===== src/rtl/bcd_to_binary_seq.sv =====
// rtl/bcd_to_binary_seq.sv - sequential packed-BCD to binary converter (reverse double-dabble)
//
// Purpose:
//   Converts a packed BCD operand into its binary value by shifting {bcd,bin}
//   right one bit per cycle. After each shift, 3 is subtracted from every BCD
//   digit that is 8 or more. One result takes BIN_W shift cycles plus a DONE
//   cycle, and the next start can be accepted in the IDLE cycle after that.
//
// Ports:
//   clk_50MHz  in   1         system clock, rising edge
//   reset      in   1         asynchronous, active-low
//   start      in   1         conversion request, sampled only while idle
//   bcd_in     in   4*DIGITS  packed BCD operand, digit 0 in bits [3:0]
//   bin_out    out  BIN_W     binary result, held until the next completed conversion
//   busy       out  1         high from the cycle after an accepted start through DONE
//   done       out  1         one-cycle completion pulse, bin_out/err valid with it
//   err        out  1         invalid-digit flag, valid with done
//
// Optional feature macro: BCD_CHECK_EN
//   Defined   : any digit > 9 at start gives err=1 and bin_out=0 at done.
//   Undefined : err is tied 0 and invalid digits go through the normal algorithm.

module bcd_to_binary_seq #(
  parameter int DIGITS = 3,
  parameter int BIN_W  = 10
) (
  input  logic                  clk_50MHz,
  input  logic                  reset,
  input  logic                  start,
  input  logic [4*DIGITS-1:0]   bcd_in,
  output logic [BIN_W-1:0]      bin_out,
  output logic                  busy,
  output logic                  done,
  output logic                  err
);

  localparam int BCD_W = 4 * DIGITS;
  localparam int CNT_W = $clog2(BIN_W + 1);
  localparam logic [CNT_W-1:0] LAST_SHIFT = CNT_W'(BIN_W - 1);

  typedef enum logic [1:0] {
    S_IDLE  = 2'd0,
    S_SHIFT = 2'd1,
    S_DONE  = 2'd2
  } state_t;

  state_t             state_q, state_d;
  logic [BCD_W-1:0]   bcd_q, bcd_d;
  logic [BIN_W-1:0]   bin_q, bin_d;
  logic [CNT_W-1:0]   count_q, count_d;
  logic [BIN_W-1:0]   bin_out_q, bin_out_d;
  logic               busy_q, busy_d;
  logic               done_q, done_d;

  // Shift step: datapath for one resolved bit.
  logic [BCD_W-1:0]   bcd_shr;
  logic [BCD_W-1:0]   bcd_adj;
  logic [BIN_W-1:0]   bin_shr;

`ifdef BCD_CHECK_EN
  logic               err_q, err_d;
  logic               bad_q, bad_d;
  logic               bad_in;

  // An operand digit above 9 is recorded when start is accepted and reported at done.
  always_comb begin
    bad_in = 1'b0;
    for (int i = 0; i < DIGITS; i++) begin
      if (bcd_in[4*i +: 4] > 4'd9) begin
        bad_in = 1'b1;
      end
    end
  end
`endif

  always_comb begin
    bcd_shr = bcd_q >> 1;
    bin_shr = {bcd_q[0], bin_q[BIN_W-1:1]};
    bcd_adj = bcd_shr;
    // A shifted digit is >= 8 exactly when its top bit is set. Subtracting 3
    // corrects the 16/2 = 8 that the next digit's LSB brought in to 10/2 = 5.
    for (int i = 0; i < DIGITS; i++) begin
      if (bcd_shr[4*i + 3]) begin
        bcd_adj[4*i +: 4] = bcd_shr[4*i +: 4] - 4'd3;
      end
    end
  end

  always_comb begin
    state_d   = state_q;
    bcd_d     = bcd_q;
    bin_d     = bin_q;
    count_d   = count_q;
    bin_out_d = bin_out_q;
    busy_d    = 1'b0;
    done_d    = 1'b0;
`ifdef BCD_CHECK_EN
    err_d     = 1'b0;
    bad_d     = bad_q;
`endif

    case (state_q)
      S_IDLE: begin
        if (start) begin
          bcd_d   = bcd_in;
          bin_d   = '0;
          count_d = '0;
          busy_d  = 1'b1;
          state_d = S_SHIFT;
`ifdef BCD_CHECK_EN
          bad_d   = bad_in;
`endif
        end
      end

      S_SHIFT: begin
        bcd_d   = bcd_adj;
        bin_d   = bin_shr;
        count_d = count_q + CNT_W'(1);
        busy_d  = 1'b1;
        if (count_q == LAST_SHIFT) begin
          // Capture the final shifted value on entry to DONE. This makes
          // bin_out valid in the same cycle as the done pulse.
          state_d   = S_DONE;
          done_d    = 1'b1;
`ifdef BCD_CHECK_EN
          bin_out_d = bad_q ? '0 : bin_shr;
          err_d     = bad_q;
`else
          bin_out_d = bin_shr;
`endif
        end
      end

      S_DONE: begin
        state_d = S_IDLE;
      end

      default: begin
        state_d = S_IDLE;
      end
    endcase
  end

  always_ff @(posedge clk_50MHz or negedge reset) begin
    if (!reset) begin
      state_q   <= S_IDLE;
      bcd_q     <= '0;
      bin_q     <= '0;
      count_q   <= '0;
      bin_out_q <= '0;
      busy_q    <= 1'b0;
      done_q    <= 1'b0;
`ifdef BCD_CHECK_EN
      err_q     <= 1'b0;
      bad_q     <= 1'b0;
`endif
    end else begin
      state_q   <= state_d;
      bcd_q     <= bcd_d;
      bin_q     <= bin_d;
      count_q   <= count_d;
      bin_out_q <= bin_out_d;
      busy_q    <= busy_d;
      done_q    <= done_d;
`ifdef BCD_CHECK_EN
      err_q     <= err_d;
      bad_q     <= bad_d;
`endif
    end
  end

  assign bin_out = bin_out_q;
  assign busy    = busy_q;
  assign done    = done_q;
`ifdef BCD_CHECK_EN
  assign err     = err_q;
`else
  assign err     = 1'b0;
`endif

endmodule

===== config.mk =====
export PLATFORM = asap7
export DESIGN_NAME = bcd_to_binary_seq
export DESIGN_NICKNAME = d
export VERILOG_FILES = /design/src/rtl/bcd_to_binary_seq.sv
export SDC_FILE = /design/constraint.sdc
export NUM_CORES = 1
export LEC_CHECK = 0
export BUFFER_PORTS_ARGS = -buffer_cell BUFx2_ASAP7_75t_R
export CORE_ASPECT_RATIO = 1.1
export CORE_MARGIN = 0.5
export CORE_UTILIZATION = 30
export CORNER = TC
export CTS_BUF_LIST = BUFx8_ASAP7_75t_R
export CTS_CLUSTER_DIAMETER = 30
export CTS_CLUSTER_SIZE = 28
export DETAILED_ROUTE_END_ITERATION = 16
export GPL_TIMING_DRIVEN = 0
export PLACE_DENSITY = 0.53
export SETUP_SLACK_MARGIN = 5.0
export SLEW_MARGIN = 15
export SYNTH_ARGS = -nofsm -noshare
export SYNTH_HDL_FRONTEND = slang
export SYNTH_SLANG_ARGS = --single-unit
export TNS_END_PERCENT = 20

===== constraint.sdc =====
# times in ps, capacitances in fF
create_clock -name clk_50MHz -period 305 [get_ports clk_50MHz]
set_input_delay 45.75 -clock clk_50MHz [delete_from_list [all_inputs] [get_ports clk_50MHz]]
set_output_delay 45.75 -clock clk_50MHz [all_outputs]
set_load 3 [all_outputs]

# Yosys cells after proc, flatten, opt, wreduce, memory -nomap -nowiden
# Index checks and enable logic that the tools add are counted.
word_totals:
  ff_bits: 40
  input_bits: 15
  out_inout_bits: 13
  word_cells: 34
classes:
  n_reduce_logical: 5
  muxes: 15
  eq_ne: 4
  addsub: 3
ops:
  columns: ["cell", "count"]
  rows:
  - ["$pmux W12 S2", 1]
  - ["$pmux W10 S2", 1]
  - ["$mux W12", 1]
  - ["$mux W4", 3]
  - ["$mux W10", 1]
  - ["$pmux W4 S2", 1]
  - ["$sub A4 B2 Y4 const B", 2]
  - ["$reduce_and A2 Y1", 3]
  - ["$add A4 B1 Y4 const B", 1]
  - ["$eq A4 B4 Y1 const B", 1]
  - ["$mux W2", 2]
  - ["$ne A2 B2 Y1 const B", 2]
  - ["$pmux W2 S2", 1]
  - ["$mux W1", 3]
  - ["$eq A2 B1 Y1 const B", 1]
  - ["$logic_not A2 Y1", 1]
  - ["$pmux W1 S2", 1]
  - ["$reduce_bool A2 Y1", 1]

# Longest topological paths before layout
# Gate-level depths: netlist of run 1.
logic_depth:
  word_depth: 3
  mapped_depth: 5
  mapped_depth_nobuf: 5

# Worst setup path before layout of run 1
# No wires, ideal clock.
synth_path:
  path_type: "reg-to-reg"
  from: "register state_q[0]"
  to: "register count_q[2]"
  n_path_buf: 1
  period_less_slack_ps: 212.9
  setup_time_ps: 18.7
  stages_incl_launch_ff: 5
  path_slack_ps: 92.1
  required_ps: 286.3
  arrival_time_ps: 194.2
  path_cell_list: "DFFASRHQNx1 > BUFx6f > OR4x1 > XOR2x2 > AND2x2"
synth_via:
  elab_chain_cells: 3
  word_cells_on_any_way: 6
  cone_classes: "eq/ne: 2; mux: 1; reduce/logical: 3"
synth_rtl:
  columns: ["item", "line", "source"]
  rows:
  - ["start, declared", "47", "state_t state_q, state_d;"]
  - ["start signal, assigned", "159", "state_q <= state_d;"]
  - ["$eq A2 B1 Y1 / $logic_not A2 Y1 (equally long branches)", "102", "case (state_q)"]
  - ["$reduce_bool A2 Y1 (no source line) / $ne A2 B2 Y1 (equally long branches)", null, null]
  - ["$reduce_and A2 Y1 (no source line)", null, null]
  - ["end signal, assigned", "162", "count_q <= count_d;"]
  - ["end, declared", "50", "logic [CNT_W-1:0] count_q, count_d;"]
# Parallel ways exist; a longest one is shown, timed or not.
# A chain may end at the register's enable or synchronous reset.

# Worst setup path in the final report of run 1
layout_path:
  from: "register state_q[1]"
  to: "register bcd_q[6]"
layout_via:
  elab_chain_cells: 3
  word_cells_on_any_way: 6
  cone_classes: "eq/ne: 2; mux: 1; reduce/logical: 3"
layout_rtl:
  columns: ["item", "line", "source"]
  rows:
  - ["$eq A2 B1 Y1 / $logic_not A2 Y1 (equally long branches)", "102", null]
  - ["$reduce_bool A2 Y1 (no source line) / $ne A2 B2 Y1 (equally long branches)", null, null]
  - ["$reduce_and A2 Y1 (no source line)", null, null]
  - ["end signal, assigned", "148", "bcd_q <= '0;"]
  - ["end signal, assigned", "160", "bcd_q <= bcd_d;"]
  - ["end, declared", "48", "logic [BCD_W-1:0] bcd_q, bcd_d;"]
# Parallel ways exist; a longest one is shown, timed or not.

==> flow_summary_export.csv, run 1 <==
group,metric,value,unit
route,drt_iter0_drc,34,
final_layout,finalNonFillerCells,321,
pwr,power_frac_clock,14.8,%
clocking,post-cts-setup-buffers,0,
worst_setup_path,cp-startpoint,"state_q[1]",
logic_synthesis,synth_cells,175,
worst_setup_path,crit_buf_inv,2,
floorplan,die_h,11.0,µm
worst_setup_path,timing.critical_path.mode_cell,"BUFx3",
timing,post-route-min-period,226,ps
timing,drv_slew,0,
hold_path,min_path_type,"primary input to flip-flop",
pwr,p_seq_share,39.8,%
worst_setup_path,startpoint_type,"flip-flop",
route,drt-m2-wl,200,µm
grt,grt_pass1_vias,1652,
placement,dp_cells,313,
grt,grt_use_total,5.48,%
clocking,clk_pin_slew,16,ps
timing,finalSetupViolations,0,
route,wl,473,µm
floorplan,io_pins,28,
worst_setup_path,crit_family,"buffers and inverters",
flow_run,max_cap_violations,0,
worst_setup_path,cp.depth,4,
worst_setup_path,end_kind,"flip-flop",
timing,setup-tns-final,0,ps
floorplan,initial_core_util,30.3,%
grt,gr-total-overflow,0,
route,wl_m4,32,µm
outcome,status,"complete, no violations",
route,wl_m3,231,µm
logic_synthesis,synth_flop_cell,"DFFASRHQNx1",
grt,grt_max_degree,40,
timing,hold_ws,16.7,ps
route,drcViolationCount,0,
final_layout,drive_gt1_share,27.9,%
clocking,clock_path_buffers,2,
timing,final_hold_viol_count,0,
pwr,sw_frac_of_total,37.7,%
pwr,internal_power,0.000476,W
placement,dp_hpwl,331,µm
placement,dpl_cell_area,33.2,µm²
logic_synthesis,yosysWarnings,1,
worst_setup_path,crit_path_max_incr_delay,70,ps
floorplan,rows,37,
logic_synthesis,syn_area,27.4,µm²
clocking,cts_made_buffers,5,
pwr,p_leak,21.5,nW
placement,port_buffers,26,
pwr,p_comb_share,45.4,%
route,firstDrtPassIters,2,
pwr,power_switching,0.000289,W
route,ant_nets,0,
floorplan,die_x,10.1,µm
final_layout,layout_common_cells,"DFFASRHQNx1, TIEHIx1, INVx1, BUFx2, AND3x1",
worst_setup_path,r2r_start,"state_q[1]",
timing,rsz0062_at_grt,"false",
logic_synthesis,ys_types,31,
logic_synthesis,syn_avg_cell_area,0.157,µm²
route,vias,1753,
timing,max_freq,4.42,GHz
timing,slew_headroom,46.7,%
clocking,ctsRootBufferMaster,"BUFx8",
route,avgRoutedWirePerCell,1.47,µm
logic_synthesis,yosysSeqAreaShare,53.9,%
worst_setup_path,critPathSlowestCell,"DFFASRHQNx1",
pwr,power_density,22400,nW/µm²
worst_setup_path,cp.required,336,ps
placement,gp_congestion,0.513,
worst_setup_path,crit_type,"flip-flop to flip-flop",
route,vias_per_cell,5.46,
final_layout,synthToLayoutAreaGrowth,24.7,%
pwr,p_total,0.000765,W
clocking,cts-htree-levels,2,
worst_setup_path,arrival,257,ps
timing,min_period_over_period,74.1,%
worst_setup_path,cp_cell_sequence,"BUFx3, NAND2x1, BUFx3, OA211x2",
clocking,clock_latency,48,ps
worst_setup_path,worstRegToRegCells,4,
timing,finalClockSkew,2.46,ps
floorplan,coreArea,90.6,µm²
floorplan,die-area,112,µm²
final_layout,final_cell_area,34.2,µm²
clocking,holdBufCountCts,0,
clocking,cts_sinks,39,
timing,tightest_slew,171,ps
pwr,vdd_drop_max,4440,µV
logic_synthesis,ys_ff_latch,39,
clocking,ctsResizeCount,0,
hold_path,min_from,"bcd_in[11]",
final_layout,diodes,0,
hold_path,worstHoldPathCells,2,
logic_synthesis,synth-async-reset-ratio,100,%
grt,grt_pass1_wl,771,µm
final_layout,fin_nets,261,
worst_setup_path,path_max_fanout,10,
clocking,cts_tree,"built",
power by group through the flow:
| stage | registers [W] | clock network (W) | logic, W |
|---|---|---|---|
| floorplan | 0.000300 | 0 | 0.000294 |
| global placement | 0.000309 | 0 | 0.000348 |
| detailed placement | 0.000309 | 0 | 0.000349 |
| CTS | 0.000306 | 0.000116 | 0.000350 |
| global route | 0.000310 | 0.000120 | 0.000365 |
| finish | 0.000304 | 0.000114 | 0.000347 |
final cells by class:
| type | instances | area (µm²) |
|---|---|---|
| Fill cell | 474 | 56.4 |
| Timing Repair Buffer | 26 | 1.90 |
| Inverter | 30 | 1.33 |
| Sequential cell | 39 | 14.8 |
| Tie cell | 40 | 1.75 |
| Tap cell | 74 | 2.16 |
| Clock inverter | 3 | 0.190 |
| Buffer | 9 | 0.846 |
| Multi-Input combinational cell | 95 | 10.4 |
| Clock buffer | 5 | 0.875 |
per-stage QoR:
stage | setup slack [ps] | util (%)
6_report | 79.0 | 37.8
3_5_place_dp | 77.7 | 36.6
5_1_grt | 71.1 | 37.8
4_1_cts | 77.8 | 37.8
2_1_floorplan | 92.1 | -
3_3_place_gp | 77.3 | 36.6
state kept, by name, summed over array words and instances (netlist names):
signal   cells
bcd_q       12
bin_out     10
bin_q        9
busy         1
count_q      4
done         1
state_q      2
metal layers:
layer | vias up | part of all wire [%] | GRT usage, %
M2 | 987 | 42 | 12.9
M5 | 0 | 1.9 | 1.46
M6 | 0 | 0 | 0
M1 | 681 | - | -
M7 | - | 0 | 0
M3 | 66 | 49 | 10.8
M4 | 19 | 6.8 | 1.67
worst register-to-register path, delay by kind of cell (launching register included):
family | cells | stage delay [ps]
AOI/OAI and AO/OA | 1 | 35
buffers and inverters | 2 | 75
DFF | 1 | 70
and+or+nand+nor | 1 | 29
synthesized netlist by cell type (2+ instances only):
cell type	number	area (µm²)
AND3x1	17	1.49
AO21x1	11	0.962
XNOR2x2	3	0.481
OAI22x1	9	1.31
BUFx2	2	0.146
OAI21x1	2	0.233
OA21x2	4	0.408
BUFx3	5	0.437
INVx1	29	1.27
NOR2x1	5	0.437
AOI21x1	11	1.28
AO22x1	2	0.262
OR2x2	4	0.350
AND2x2	4	0.350
OA211x2	5	0.583
NAND2x1	6	0.525
XOR2x2	3	0.481
DFFASRHQNx1	39	14.8
AOI221x1	2	0.408
cells by family (layout without fill, tap and decap cells):
logic type      Yosys count  in the layout  synth area share [%]
buf+inv                  39             73                  7.92
compound gates           49             49                  21.3
other cells               2             40                 0.319
flops                    39             39                  53.9
simple gates             40             40                  13.1
xor+xnor                  6              6                  3.51
path summary, 6_finish.rpt:
kind	end	slack (ps)
worst max-delay path	bcd_q[6]	79
worst min-delay path	bcd_q[11]	17
worst max register to register	bcd_q[6]	79
worst min register to register	bin_q[9]	56
max in group asynchronous	count_q[1]	243
min in group asynchronous	bin_out[5]	28
Note: power is estimated with default switching activity, not from simulation.
==> run 2, diff against run 1 <==
Clock period 305 ps to 210 ps, I/O delays scaled along.
==> run 2 against run 1 <==
Net effect: combinational power rose by 66%; setup slack worse by 78 ps; via count increased by 4.2%; global-route usage is 0.31 points higher; critical endpoint is now bcd_q[1]; die area is the same; clock power increased by 50%; critical path depth rose by 1; cell area increased by 5.5%; sequential power is 46% higher.
==> flow_summary_export.csv, run 2 (synthesized netlist as in run 1, its figures left out) <==
group,metric,value,unit
grt,grt_use_total,5.79,%
placement,gp_congestion,0.511,
clocking,cts-htree-levels,2,
route,drcViolationCount,0,
final_layout,utilization,39.8,%
clocking,clock_latency,47,ps
timing,finalClockSkew,1.85,ps
final_layout,drive_gt1_share,32.9,%
clocking,cts_sinks,39,
placement,port_buffers,26,
route,ant_nets,0,
timing,slew_headroom,45.5,%
outcome,status,"complete, no violations",
final_layout,largest_reg_flops,12,
route,drt-m2-wl,203,µm
final_layout,layout_common_cells,"DFFASRHQNx1, TIEHIx1, INVx1, BUFx2, AND3x1",
worst_setup_path,arrival,238,ps
worst_setup_path,crit_type,"flip-flop to flip-flop",
timing,drv_slew,0,
timing,min_period_over_period,99.5,%
clocking,cts_tree,"built",
clocking,clock_path_buffers,2,
route,wl_m3,244,µm
timing,setup-tns-final,0,ps
floorplan,coreArea,90.6,µm²
worst_setup_path,path_max_fanout,6,
final_layout,diodes,0,
grt,grt_pass1_vias,1698,
floorplan,rows,37,
worst_setup_path,crit_buf_inv,2,
floorplan,die_h,11.0,µm
grt,gr-total-overflow,0,
clocking,clk_pin_slew,15,ps
timing,finalSetupViolations,0,
worst_setup_path,startpoint_type,"flip-flop",
timing,max_freq,4.79,GHz
worst_setup_path,end_kind,"flip-flop",
clocking,cts_made_buffers,5,
grt,grt_max_degree,40,
final_layout,top_register,"bcd_q",
floorplan,die-area,112,µm²
timing,setup_slack,1.05,ps
worst_setup_path,cp.required,239,ps
floorplan,io_pins,28,
final_layout,synthToLayoutAreaGrowth,31.6,%
worst_setup_path,crit_family,"flip-flops",
final_layout,fin_nets,273,
flow_run,max_cap_violations,0,
worst_setup_path,crit_path_max_incr_delay,72,ps
pwr,power_density,32900,nW/µm²
route,vias_per_cell,5.50,
timing,final_hold_viol_count,0,
clocking,ctsRootBufferMaster,"BUFx8",
timing,post-route-min-period,209,ps
placement,dp_hpwl,328,µm
hold_path,min_path_type,"primary input to flip-flop",
route,wl,493,µm
route,drt_iter0_drc,28,
timing,tightest_slew,174,ps
pwr,vdd_drop_max,8040,µV
route,vias,1826,
floorplan,initial_core_util,30.3,%
worst_setup_path,critPathSlowestCell,"DFFASRHQNx1",
pwr,p_total,0.00119,W
pwr,p_leak,25.7,nW
route,avgRoutedWirePerCell,1.48,µm
timing,rsz0062_at_grt,"true",
placement,pre_cts_slack,-16.3,ps
grt,grt_pass1_wl,806,µm
route,firstDrtPassIters,2,
floorplan,die_x,10.1,µm
route,wl_m4,36,µm
worst_setup_path,cp_cell_sequence,"BUFx6f, OAI21x1, INVx1, AO32x1, AOI21x1",
-- run 2: changes by cell type in the layout (fill, tap and decap cells not counted), sizes merged --
cell / delta
BUF: +13
INV: -2
-- run 2: area by class of cell --
cell class / count / area, µm²
buffer: 9 / 1.36
clock buffer: 6 / 1.05
clock inverter: 1 / 0.0583
fill: 468 / 54.5
inverter: 30 / 1.34
multi-input combinational: 95 / 10.5
sequential: 39 / 14.8
tap: 74 / 2.16
tie: 40 / 1.75
timing repair buffer: 38 / 3.09
-- run 2: report_power, final --
group          internal, W  switching [W]  total [W]
registers         0.000349      0.0000935   0.000443
logic             0.000310       0.000265   0.000575
clock network    0.0000982      0.0000724   0.000171
total             0.000758       0.000431    0.00119
-- run 2: what timing repair did --
action | CTS | global route
cloned | 0 | 1
endpoints found under the hold margin | 0 | 0
pin swaps | 4 | 4
endpoints found under the setup margin | 26 | 31
gates resized for setup | 9 | 7
hold buffers | 0 | 0
setup buffers | 10 | 1
-- run 2: path summary, 6_finish.rpt --
kind | slack, ps | startpoint | depth (start not counted) | end
worst min-delay path | 3 | bcd_in[11] | 2 | bcd_q[11]
max in group asynchronous | 160 | reset | 1 | bcd_q[9]
worst max-delay path | 1 | state_q[1] | 5 | bcd_q[1]
worst max register to register | 1 | state_q[1] | 5 | bcd_q[1]
min in group asynchronous | 15 | reset | 1 | bin_out[5]
worst min register to register | 55 | bcd_q[0] | 1 | bin_q[9]
-- run 2: metrics by stage --
stage	cell area (µm²)	hold WS, ps	std cells
2_1_floorplan	29.2	10.3	213
3_3_place_gp	33.2	54.8	313
3_5_place_dp	33.2	55.8	313
4_1_cts	35.6	2.79	330
5_1_grt	36.1	0.927	332
6_report	36.1	3.42	332
-- run 2: metal layers --
layer	global-route usage, %	vias to the layer above	share of wire, %
M6	0	0	0
M4	2.12	13	7.3
M2	13.5	1036	41
M3	11.3	73	49
M7	0	-	0
M5	1.50	0	1.6
M1	-	704	-
-- run 2: worst register-to-register path, stage delays in order, from the launching register on --
cell	delay [ps]
DFFASRHQNx1	72
BUFx6f	30
OAI21x1	15
INVx1	23
AO32x1	38
AOI21x1	13
==> run 3, diff against run 2 <==
Settings changed: MAX_ROUTING_LAYER set to M5, RECOVER_POWER set to 25.
==> run 3 against run 2 <==
Net effect: cell count unchanged; hold slack got worse by 0.072 ps; maximum frequency hardly changed; non-clock buffer count stayed put; first-iteration DRC count grew 39%; setup slack about the same; global-route usage up 1.7 points; sequential share of layout area is the same; wire length is the same; critical endpoint unchanged.
==> flow_summary_export.csv, run 3 (synthesized netlist as in run 1, its figures left out) <==
group,metric,value,unit
hold_path,worstHoldPathCells,2,
timing,post-route-min-period,209,ps
route,drcViolationCount,0,
grt,grt_use_total,7.52,%
route,firstDrtPassIters,2,
placement,dp_hpwl,328,µm
clocking,cts-htree-levels,2,
floorplan,initial_core_util,30.3,%
clocking,cts_made_buffers,5,
final_layout,diodes,0,
final_layout,fill_cells,468,
clocking,clk_pin_slew,15,ps
pwr,p_leak,25.7,nW
placement,gp_congestion,0.522,
outcome,status,"complete, no violations",
route,drt_iter0_drc,39,
placement,dp_cells,313,
placement,dpl_cell_area,33.2,µm²
pwr,p_total,0.00119,W
route,ant_nets,0,
route,drt-m2-wl,207,µm
floorplan,rows,37,
final_layout,seqCellArea,14.8,µm²
pwr,vdd_drop_max,8040,µV
placement,port_buffers,26,
hold_path,min_from,"bcd_in[11]",
grt,gr-total-overflow,0,
worst_setup_path,r2r_start,"state_q[1]",
final_layout,finalNonFillerCells,332,
timing,finalSetupViolations,0,
final_layout,drive_gt1_share,32.9,%
clocking,clock_path_buffers,2,
route,wl_m3,243,µm
route,wl,493,µm
final_layout,synthToLayoutAreaGrowth,31.6,%
route,vias_per_cell,5.49,
route,vias,1824,
worst_setup_path,arrival,238,ps
floorplan,coreArea,90.6,µm²
flow_run,max_cap_violations,0,
timing,max_freq,4.79,GHz
floorplan,io_pins,28,
pwr,power_density,32900,nW/µm²
worst_setup_path,cp.required,239,ps
worst_setup_path,path_max_fanout,6,
timing,rsz0062_at_grt,"true",
clocking,cts_tree,"built",
worst_setup_path,worstRegToRegCells,5,
hold_path,min_path_type,"primary input to flip-flop",
route,wl_m4,32,µm
timing,slew_headroom,45.5,%
timing,drv_slew,0,
final_layout,layout_common_cells,"DFFASRHQNx1, TIEHIx1, INVx1, BUFx2, AND3x1",
route,avgRoutedWirePerCell,1.48,µm
worst_setup_path,crit_type,"flip-flop to flip-flop",
worst_setup_path,end_kind,"flip-flop",
final_layout,top_register,"bcd_q",
clocking,clock_latency,47,ps
clocking,ctsRootBufferMaster,"BUFx8",
timing,setup_slack,1.08,ps
worst_setup_path,startpoint_type,"flip-flop",
floorplan,die_h,11.0,µm
clocking,cts_sinks,39,
final_layout,multi_input_area,10.5,µm²
worst_setup_path,reg2reg_to,"bcd_q[1]",
grt,grt_pass1_vias,1705,
timing,min_period_over_period,99.5,%
grt,grt_max_degree,40,
final_layout,largest_reg_flops,12,
worst_setup_path,rrSetupSlack,1,ps
final_layout,fin_nets,273,
timing,tightest_slew,174,ps
timing,final_hold_viol_count,0,
timing,finalClockSkew,1.84,ps
timing,setup-tns-final,0,ps
floorplan,die_x,10.1,µm
placement,pre_cts_slack,-16.3,ps
final_layout,final_cell_area,36.1,µm²
floorplan,die-area,112,µm²
grt,grt_pass1_wl,805,µm
hold_path,holdPathEnd,"bcd_q[11]",
run 3: where the power goes:
| part | total [W] | switching, W | leakage [nW] | internal [W] |
|---|---|---|---|---|
| Combinational | 0.000575 | 0.000264 | 17.7 | 0.000310 |
| Sequential | 0.000443 | 0.0000934 | 6.51 | 0.000349 |
| Clock | 0.000171 | 0.0000725 | 1.48 | 0.0000982 |
run 3: final cells by class:
| class | count | area share [%] |
|---|---|---|
| flip-flops and latches | 39 | 40.9 |
| multi-input cells | 95 | 29.1 |
| repair buffers | 38 | 8.56 |
| well taps | 74 | 5.97 |
| tie cells | 40 | 4.84 |
| plain buffers | 9 | 3.75 |
| inverters | 30 | 3.71 |
| clock buffers | 6 | 2.91 |
| clock inverters | 1 | 0.161 |
run 3: worst max-delay path: stages (launching register included):
cell and delay [ps]:
DFFASRHQNx1 72, BUFx6f 29, OAI21x1 14, INVx1 23
AO32x1 38, AOI21x1 13
run 3: layer usage:
metal,track usage (%),part of all wire (%)
M2,13.6,42
M3,11.3,49
M4,1.97,6.5
M5,1.57,1.8
M6,-,0
M7,-,0
run 3: worst max-delay path by stage:
stage                       endpoint  depth (start not counted)  slack, ps  startpoint
final                       bcd_q[1]                          5          1  state_q[1]
after global routing        bcd_q[1]                          5         -6  state_q[0]
after CTS                   bcd_q[3]                          5          1  state_q[1]
after global placement    bin_out[6]                          5        -15  state_q[0]
after floorplan           count_q[2]                          4          3  state_q[0]
after detailed placement  bin_out[6]                          5        -16  state_q[0]
run 3: metrics by stage:
step | hold WS (ps) | utilization [%]
4_1_cts | 2.76 | 39.3
3_5_place_dp | 55.8 | 36.7
3_3_place_gp | 54.8 | 36.7
5_1_grt | 1.05 | 39.8
6_report | 3.35 | 39.8
2_1_floorplan | 10.3 | -
run 3: repair_timing:
action                                 4_1_cts  5_1_grt
setup buffers                               10        1
resized for setup                            9        7
setup endpoints to repair                   26       31
pin swaps                                    4        4
gates cloned                                 0        1
endpoints found under the hold margin        0        0
hold buffers                                 0        0
